**config.mk**
```make
export PLATFORM = ihp-sg13g2
export DESIGN_NAME = lock_controller
export DESIGN_NICKNAME = d
export VERILOG_FILES = /design/src/rtl/lock_controller.sv
export SDC_FILE = /design/constraint.sdc
export NUM_CORES = 1
export LEC_CHECK = 0
export BUFFER_PORTS_ARGS = -buffer_cell sg13g2_buf_4
export CORE_MARGIN = 17
export CORE_UTILIZATION = 55
export CTS_CLUSTER_SIZE = 7
export DETAILED_ROUTE_END_ITERATION = 8
export HOLD_SLACK_MARGIN = 0.08
export PLACE_DENSITY = 0.75
export SYNTH_ARGS = -nofsm -noshare
export SYNTH_HDL_FRONTEND = slang
export SYNTH_SLANG_ARGS = --single-unit
```
**constraint.sdc**
```tcl
create_clock -name Clk -period 2.2 [get_ports Clk]
set_input_delay 0.33 -clock Clk [delete_from_list [all_inputs] [get_ports Clk]]
set_output_delay 0.33 -clock Clk [all_outputs]
set_load 0.03 [all_outputs]
```
**src/rtl/lock_controller.sv**
```systemverilog
// lock_controller
//   Central control FSM for the combination lock. It takes debounced keypad
//   pulses and produces the registered status codes shown on the
//   seven-segment display. It also holds the stored password, the digit-entry
//   buffer and the per-second countdown timer.
//
// Ports
//   Clk        in   system clock, rising edge
//   Rst_n      in   asynchronous active-low reset
//   key_valid  in   digit pulse, value on key_code (codes 10-15 ignored)
//   key_code   in   [3:0] digit value
//   key_enter  in   submit pulse
//   key_clear  in   discard entry / relock / abort password change
//   key_set    in   enter password-change mode (UNLOCKED only)
//   st_lock    out  [1:0] 00 LOCKED, 01 INPUT, 10 ALARM, 11 UNLOCKED (FSM state)
//   st_cd      out  [2:0] 000 idle, 001..110 = 5..0 countdown
//   st_set     out  1 while in password-change mode
//   st_err     out  [1:0] consecutive failed attempts
//
// Handshake: every key input is a one-cycle pulse with no back-pressure.
// It is sampled on the rising edge of Clk. The matching status change is
// visible right after that same edge. At most one key acts per cycle, with
// priority clear > enter > set > digit. Lower-priority pulses in the same
// cycle are dropped.
module lock_controller #(
  parameter int unsigned TICKS_PER_SEC = 100000000,
  parameter logic [15:0] DEFAULT_PWD   = 16'h1234
) (
  input  logic       Clk,
  input  logic       Rst_n,
  input  logic       key_valid,
  input  logic [3:0] key_code,
  input  logic       key_enter,
  input  logic       key_clear,
  input  logic       key_set,
  output logic [1:0] st_lock,
  output logic [2:0] st_cd,
  output logic       st_set,
  output logic [1:0] st_err
);

  localparam int unsigned TW = (TICKS_PER_SEC > 1) ? $clog2(TICKS_PER_SEC) : 1;
  localparam logic [TW-1:0] TICK_MAX = TW'(TICKS_PER_SEC - 1);

  typedef enum logic [1:0] {
    S_LOCKED   = 2'b00,
    S_INPUT    = 2'b01,
    S_ALARM    = 2'b10,
    S_UNLOCKED = 2'b11
  } state_t;

  state_t          r_state, w_state_nxt;
  logic [2:0]      r_cd,    w_cd_nxt;
  logic            r_set,   w_set_nxt;
  logic [1:0]      r_err,   w_err_nxt;
  logic [15:0]     r_pwd,   w_pwd_nxt;
  logic [15:0]     r_buf,   w_buf_nxt;
  logic [2:0]      r_cnt,   w_cnt_nxt;
  logic [TW-1:0]   r_tick,  w_tick_nxt;

  logic            w_digit_ok;
  logic            w_can_shift;
  logic [15:0]     w_buf_shift;
  logic            w_tick_wrap;
  logic            w_expire;

  assign w_digit_ok  = key_valid && (key_code <= 4'd9);
  assign w_can_shift = w_digit_ok && (r_cnt < 3'd4);
  assign w_buf_shift = {r_buf[11:0], key_code};
  assign w_tick_wrap = (r_tick == TICK_MAX);
  // Expiry is one full period after the countdown reaches code 110.
  assign w_expire    = w_tick_wrap && (r_cd == 3'd6);

  always_comb begin
    w_state_nxt = r_state;
    w_cd_nxt    = r_cd;
    w_set_nxt   = r_set;
    w_err_nxt   = r_err;
    w_pwd_nxt   = r_pwd;
    w_buf_nxt   = r_buf;
    w_cnt_nxt   = r_cnt;
    w_tick_nxt  = r_tick;

    case (r_state)
      S_LOCKED: begin
        // Clear, enter and set are absorbed here. They still block a
        // same-cycle digit because of the key priority.
        if (!key_clear && !key_enter && !key_set && w_digit_ok) begin
          w_buf_nxt   = {12'h000, key_code};
          w_cnt_nxt   = 3'd1;
          w_state_nxt = S_INPUT;
        end
      end

      S_INPUT: begin
        if (key_clear) begin
          w_buf_nxt   = 16'h0000;
          w_cnt_nxt   = 3'd0;
          w_state_nxt = S_LOCKED;
        end else if (key_enter) begin
          w_buf_nxt = 16'h0000;
          w_cnt_nxt = 3'd0;
          if ((r_cnt == 3'd4) && (r_buf == r_pwd)) begin
            w_state_nxt = S_UNLOCKED;
            w_err_nxt   = 2'd0;
            w_cd_nxt    = 3'd1;
            w_tick_nxt  = '0;
          end else begin
            w_err_nxt = r_err + 2'd1;
            if (r_err == 2'd2) begin
              w_state_nxt = S_ALARM;
              w_cd_nxt    = 3'd1;
              w_tick_nxt  = '0;
            end else begin
              w_state_nxt = S_LOCKED;
            end
          end
        end else if (!key_set && w_can_shift) begin
          w_buf_nxt = w_buf_shift;
          w_cnt_nxt = r_cnt + 3'd1;
        end
      end

      S_UNLOCKED: begin
        if (r_set) begin
          // Password edit. The countdown stays frozen while r_set is high.
          if (key_clear) begin
            w_set_nxt = 1'b0;
            w_buf_nxt = 16'h0000;
            w_cnt_nxt = 3'd0;
          end else if (key_enter) begin
            if (r_cnt == 3'd4) begin
              w_pwd_nxt  = r_buf;
              w_set_nxt  = 1'b0;
              w_buf_nxt  = 16'h0000;
              w_cnt_nxt  = 3'd0;
              w_cd_nxt   = 3'd1;
              w_tick_nxt = '0;
            end
          end else if (!key_set && w_can_shift) begin
            w_buf_nxt = w_buf_shift;
            w_cnt_nxt = r_cnt + 3'd1;
          end
        end else if (key_clear || w_expire) begin
          w_state_nxt = S_LOCKED;
          w_cd_nxt    = 3'd0;
          w_tick_nxt  = '0;
        end else begin
          if (w_tick_wrap) begin
            w_tick_nxt = '0;
            w_cd_nxt   = r_cd + 3'd1;
          end else begin
            w_tick_nxt = r_tick + TW'(1);
          end
          // Enter outranks set, so a same-cycle enter swallows the set.
          if (!key_enter && key_set) begin
            w_set_nxt = 1'b1;
            w_buf_nxt = 16'h0000;
            w_cnt_nxt = 3'd0;
          end
        end
      end

      S_ALARM: begin
        if (w_expire) begin
          w_state_nxt = S_LOCKED;
          w_cd_nxt    = 3'd0;
          w_tick_nxt  = '0;
          w_err_nxt   = 2'd0;
        end else if (w_tick_wrap) begin
          w_tick_nxt = '0;
          w_cd_nxt   = r_cd + 3'd1;
        end else begin
          w_tick_nxt = r_tick + TW'(1);
        end
      end

      default: w_state_nxt = S_LOCKED;
    endcase
  end

  always_ff @(posedge Clk or negedge Rst_n) begin
    if (!Rst_n) begin
      r_state <= S_LOCKED;
      r_cd    <= 3'd0;
      r_set   <= 1'b0;
      r_err   <= 2'd0;
      r_pwd   <= DEFAULT_PWD;
      r_buf   <= 16'h0000;
      r_cnt   <= 3'd0;
      r_tick  <= '0;
    end else begin
      r_state <= w_state_nxt;
      r_cd    <= w_cd_nxt;
      r_set   <= w_set_nxt;
      r_err   <= w_err_nxt;
      r_pwd   <= w_pwd_nxt;
      r_buf   <= w_buf_nxt;
      r_cnt   <= w_cnt_nxt;
      r_tick  <= w_tick_nxt;
    end
  end

  assign st_lock = r_state;
  assign st_cd   = r_cd;
  assign st_set  = r_set;
  assign st_err  = r_err;

endmodule
```
==> results of run 1 <==
-- routing by layer --
layer | GRT usage [%] | wire [microns] | up-vias
Metal5 | 0 | 0 | -
Metal4 | 0.209 | 282 | 0
Metal3 | 12.5 | 5450 | 58
Metal2 | 18.1 | 5870 | 1466
Metal1 | - | - | 1676
-- cells by family after synthesis --
logic type | count (synthesis) | synth area share, %
DFF | 70 | 47.9
xor gates and xnor gates | 17 | 3.45
muxes | 11 | 2.79
buffers and inverters | 64 | 7.86
AOI/OAI and AO/OA | 108 | 15.5
and+or+nand+nor | 166 | 22.4
-- worst paths after layout --
check / startpoint / endpoint / slack [ns] / cells after the start
min in group asynchronous: Rst_n / r_tick[4] / 0.20 / 1
min reg2reg: r_cnt[1] / r_cnt[1] / 0.29 / 2
min: key_code[3] / r_buf[3] / 0.18 / 3
max in group asynchronous: Rst_n / st_err[1] / 1.46 / 3
max reg2reg: r_tick[3] / st_err[0] / 0.45 / 7
max: r_tick[3] / st_err[0] / 0.45 / 7
-- power groups by stage --
stage	combinational, uW	clock (uW)	sequential, uW
3_3_place_gp	352	0	2030
3_5_place_dp	359	0	2040
4_1_cts	362	933	2020
5_1_grt	406	982	2040
6_report	365	916	2020
2_1_floorplan	230	0	2030
-- layout make-up --
| type | instances | area, sq um |
|---|---|---|
| clock inverter | 10 | 54.4 |
| inverter | 32 | 174 |
| multi-input combinational | 302 | 3160 |
| sequential | 70 | 3430 |
| clock buffer | 17 | 392 |
| timing repair buffer | 52 | 504 |
| fill | 640 | 4750 |
-- cell usage in the layout (no fill, tap or decap), types with 12 or more instances in the layout --
cell type  count
buf_1         33
a22oi_1       18
nand3_1       18
nor2_1        15
dfrbpq_1      70
nor3_1        21
a21oi_1       20
o21ai_1       44
inv_1         42
buf_8         16
nand2_1       30
nand4_1       19
xnor2_1       12
a21o_1        24
buf_4         18
-- sequential cells by signal, indices dropped and copies added (netlist names) --
name	flops
st_lock	2
st_cd	3
r_pwd	16
r_cnt	3
r_tick	27
r_buf	16
st_set	1
st_err	2
-- through the flow --
stage,std cells,instance area (sq um),power [uW],setup slack (ns),hold slack (ns)
detailed placement,456,7270,2400,0.479,0.290
floorplan,436,7150,2260,0.850,0.268
finish,483,7720,3300,0.449,0.176
global placement,456,7270,2380,0.530,0.283
CTS,483,7720,3320,0.469,0.160
global route,483,7720,3430,0.319,0.163
-- critical path, cell delays in order, from the launching register on --
cell,delay [ns]
dfrbpq_1,0.23
nand4_1,0.33
or3_1,0.25
nor4_2,0.29
buf_1,0.22
nand3b_1,0.10
and2_1,0.10
a21o_1,0.11
==> impl_metrics.csv, run 1 <==
group,metric,value,unit
sta,min_period,1.75,ns
global_routing,grt_overflow,0,
sta,timing.fmax,571,MHz
logic_synthesis,yosys.area.top_type,"dfrbpq_1",
logic_synthesis,synth_warnings,1,
power,p_seq_share,61.2,%
clock_tree,insertion_delay,0.33,ns
critical_path,endpoint_kind,"register",
clock_tree,cts.clk_slew.worst_paths,0.03,ns
sta,period_share,79.6,%
logic_synthesis,synth.top_cells.by_area,"dfrbpq_1, o21ai_1, a21o_1",
logic_synthesis,ys_seq_elements,70,
clock_tree,cts_resized,0,
logic_synthesis,ys_seq_area_share,47.9,%
floorplanning,start_util,57.4,%
logic_synthesis,netlist_top_cells_count,"dfrbpq_1, o21ai_1, inv_1, nand2_1, a21o_1",
clock_tree,max-clock-path-buffers,2,
floorplanning,dieArea,21900,sq um
cells_and_area,syn_to_final_growth,7.86,%
power,ir_drop,6040,uV
critical_path,worstSetupPathType,"reg2reg",
clock_tree,cts-root-buf,"buf_4",
detailed_routing,wl_per_cell,24.0,microns
global_routing,grt_max_degree,17,
logic_synthesis,synth_top_area_share,47.9,%
critical_path,critPathArrivalTime,1.97,ns
detailed_routing,via_per_inst,6.63,
critical_path,worstPathRequired,2.42,ns
floorplanning,rows,29,
floorplanning,design.core.area,12500,sq um
sta,hold_viol,0,
power,switching_share,20.4,%
sta,max-slew-margin-rel,80.3,%
sta,slew_viol_final,0,
clock_tree,cts_setup_buffers,0,
floorplanning,die_w,148,microns
power,clkPwrFrac,27.7,%
global_routing,grt_util_all_layers,7.53,%
placement,dpl.hpwl,8.68,mm
power,cellInternalPower,2630,uW
sta,finalSetupViolCount,0,
clock_tree,ctsHtreeMaxLevel,4,
power,powerDensity,428,nW/um^2
detailed_routing,vias,3200,
detailed_routing,firstDrtPassIters,4,
floorplanning,die_height,148,microns
sta,tns,0,ns
global_routing,grt_pass1_vias,3314,
logic_synthesis,ys_types,32,
logic_synthesis,syn_nets,446,
cells_and_area,nNetsFinal,485,
power,static-leakage-power,0.337,uW
logic_synthesis,syn_area,7150,sq um
placement,place.gp.congestion,0.443,
sta,drv_fanout,1,
clock_tree,postCtsHoldBufs,0,
detailed_routing,drc,0,
status,violations,"max-fanout violations",
power,comb_power_share,11.1,%
placement,port_buffers,17,
logic_synthesis,syn_inst,436,
floorplanning,taps,0,
clock_tree,cts_buffers,17,
global_routing,antenna_found_initial,0,
critical_path,cp_max_fo,8,
floorplanning,io_pins,18,
status,status,"finished, violations left",
detailed_routing,drt-initial-drc-count,206,
clock_tree,clock_sinks,70,
flow_run,maxCapViolCount,0,
sta,clock_skew,0.00521,ns
cells_and_area,final_layout_size_suffix_gt1_share,9.11,%
logic_synthesis,synth_most_common_cell,"dfrbpq_1",
clock_tree,cts_tree,"built",
critical_path,start_kind,"register",
sta,rsz0062_at_grt,"false",
hold_path,min_path_type,"in2reg",
global_routing,grt_pass1_wl,19.1,mm
cells_and_area,antennaDiodeCount,0,
sta,timing_worst_slew_pin_value,0.495,ns
power,power.switching,675,uW
logic_synthesis,synthFlopType,"dfrbpq_1",
detailed_routing,routed_wl,11.6,mm
cells_and_area,final_util,61.9,%
logic_synthesis,avgSynthCellArea,16.4,sq um
detailed_routing,ant_nets,0,
Power figures use the tool's default switching activity.
==> run 2: changes to the inputs <==
- clock period: 2.2 -> 1.8 ns (I/O delays scaled with it)
==> run 2 against run 1 <==
Compared with the run above: the flow still finishes with violations (max-fanout violations); worst setup slack worse by 0.29 ns; sequential share of layout area is 0.91 points lower; flip-flop and latch count unchanged; count of clock-buffer cells in the layout unchanged; sequential power rose by 22%; combinational power is 27% higher; clock skew rose by 0.00079 ns; non-clock buffer count is 17 higher; die area is the same; fmax is 7.0% higher; largest power group unchanged.
==> impl_metrics.csv, run 2 (same netlist as run 1, synthesis figures left out) <==
group,metric,value,unit
floorplanning,die_height,148,microns
sta,clock_skew,0.00600,ns
detailed_routing,drc,0,
global_routing,grt_pass1_wl,20.4,mm
clock_tree,cts_tree,"built",
critical_path,worstPathRequired,2.01,ns
status,status,"finished, violations left",
power,static-leakage-power,0.331,uW
hold_path,min_path_type,"in2async",
clock_tree,cts_setup_buffers,0,
sta,max-slew-margin-rel,81.9,%
flow_run,maxCapViolCount,0,
sta,timing_worst_slew_pin_value,0.453,ns
floorplanning,die_w,148,microns
critical_path,startpoint,"r_tick[2]",
clock_tree,cts-root-buf,"buf_4",
floorplanning,design.core.area,12500,sq um
power,cellInternalPower,3220,uW
cells_and_area,top_regs,"r_tick (27), r_buf (16), r_pwd (16)",
clock_tree,cts.clk_slew.worst_paths,0.03,ns
power,p_seq_share,61.0,%
placement,port_buffers,17,
clock_tree,postCtsHoldBufs,0,
sta,timing.fmax,611,MHz
floorplanning,io_pins,18,
placement,preCtsSetupSlack,0.175,ns
critical_path,worstSetupPathType,"reg2reg",
sta,min_period,1.64,ns
cells_and_area,final_layout_size_suffix_gt1_share,9.80,%
power,switching_share,20.6,%
floorplanning,dieArea,21900,sq um
detailed_routing,dr_wl_metal4,399,microns
power,powerDensity,515,nW/um^2
sta,rsz0062_at_grt,"false",
cells_and_area,layout_common_cells,"dfrbpq_1, buf_1, o21ai_1",
power,ir_drop,6620,uV
critical_path,start_kind,"register",
critical_path,r2r_start,"r_tick[2]",
detailed_routing,dr_wl_metal3,5.56,mm
detailed_routing,vias,3293,
clock_tree,cts_buffers,17,
sta,period_share,90.9,%
cells_and_area,top_register,"r_tick",
power,power.switching,836,uW
critical_path,cp_max_fo,8,
clock_tree,max-clock-path-buffers,2,
global_routing,antenna_found_initial,0,
detailed_routing,wl_per_cell,24.2,microns
clock_tree,cts_resized,0,
global_routing,grt_overflow,0,
floorplanning,start_util,57.4,%
placement,dpl.hpwl,9.11,mm
sta,slew_viol_final,0,
clock_tree,ctsHtreeMaxLevel,4,
power,clkPwrFrac,27.6,%
placement,place.gp.congestion,0.450,
clock_tree,insertion_delay,0.33,ns
detailed_routing,firstDrtPassIters,4,
critical_path,endpoint_kind,"register",
cells_and_area,largest_register_ff_count,27,
detailed_routing,via_per_inst,6.59,
global_routing,grt_util_all_layers,8.01,%
floorplanning,taps,0,
cells_and_area,syn_to_final_growth,10.1,%
sta,hold_viol,0,
cells_and_area,nNetsFinal,502,
detailed_routing,drt-initial-drc-count,267,
status,violations,"max-fanout violations",
global_routing,grt_pass1_vias,3358,
detailed_routing,ant_nets,0,
cells_and_area,fillers,626,
sta,setup_slack,0.164,ns
power,comb_power_share,11.4,%
global_routing,grt_max_degree,17,
clock_tree,clock_sinks,70,
cells_and_area,antennaDiodeCount,0,
floorplanning,rows,29,
critical_path,critPathArrivalTime,1.85,ns
sta,finalSetupViolCount,0,
sta,drv_fanout,1,
detailed_routing,wl_metal2,6.15,mm
cells_and_area,final_common_cell,"dfrbpq_1",
sta,tns,0,ns
detailed_routing,routed_wl,12.1,mm
[run 2: changes by cell type in the layout (fill, tap and decap cells not counted)]
cell and change:
buf_2 +3, buf_1 +12, buf_8 +2
[run 2: final timing paths]
kind | end | slack (ns) | cells after the start
max | r_tick[6] | 0.16 | 8
min | r_tick[11] | 0.12 | 1
max reg2reg | r_tick[6] | 0.16 | 8
min reg2reg | r_pwd[9] | 0.30 | 2
max in group asynchronous | st_err[0] | 1.15 | 3
min in group Clk | r_buf[0] | 0.12 | 3
[run 2: cell type report]
| cell class | count | area, sq um | area share [%] |
|---|---|---|---|
| Sequential cell | 70 | 3430 | 43.5 |
| Inverter | 32 | 174 | 2.21 |
| Clock inverter | 10 | 54.4 | 0.691 |
| Clock buffer | 17 | 392 | 4.97 |
| Timing Repair Buffer | 69 | 666 | 8.45 |
| Multi-Input combinational cell | 302 | 3160 | 40.1 |
[run 2: worst max-delay path, cell delays in order, from the launching register on]
cell and delay (ns):
dfrbpq_1 0.23, nand4_1 0.28, nor4_2 0.21, and4_1 0.27, nor2_2 0.11, buf_2 0.13
buf_1 0.13, a21oi_1 0.09, o21ai_1 0.07
[run 2: layer usage]
layer	vias to the layer above	part of all wire, %	GRT usage, %
Metal2	1514	51	20.0
Metal4	0	3.3	0.126
Metal5	-	0	0
Metal3	75	46	12.7
Metal1	1704	-	-
[run 2: through the flow]
stage | hold slack (ns) | utilization (%) | std cells | cell area (sq um) | power (uW)
floorplan | 0.268 | - | 436 | 7150 | 2760
global placement | 0.279 | 59.4 | 470 | 7410 | 2930
detailed placement | 0.289 | 59.4 | 470 | 7410 | 2940
CTS | 0.100 | 63.0 | 497 | 7860 | 4070
global route | 0.0844 | 63.2 | 500 | 7880 | 4220
finish | 0.118 | 63.2 | 500 | 7880 | 4060
[run 2: power groups by stage]
stage | clock network, uW | registers (uW) | logic, uW
after floorplan | 0 | 2480 | 281
after global placement | 0 | 2490 | 441
after detailed placement | 0 | 2490 | 452
after CTS | 1140 | 2470 | 459
after global routing | 1210 | 2490 | 513
final | 1120 | 2470 | 463
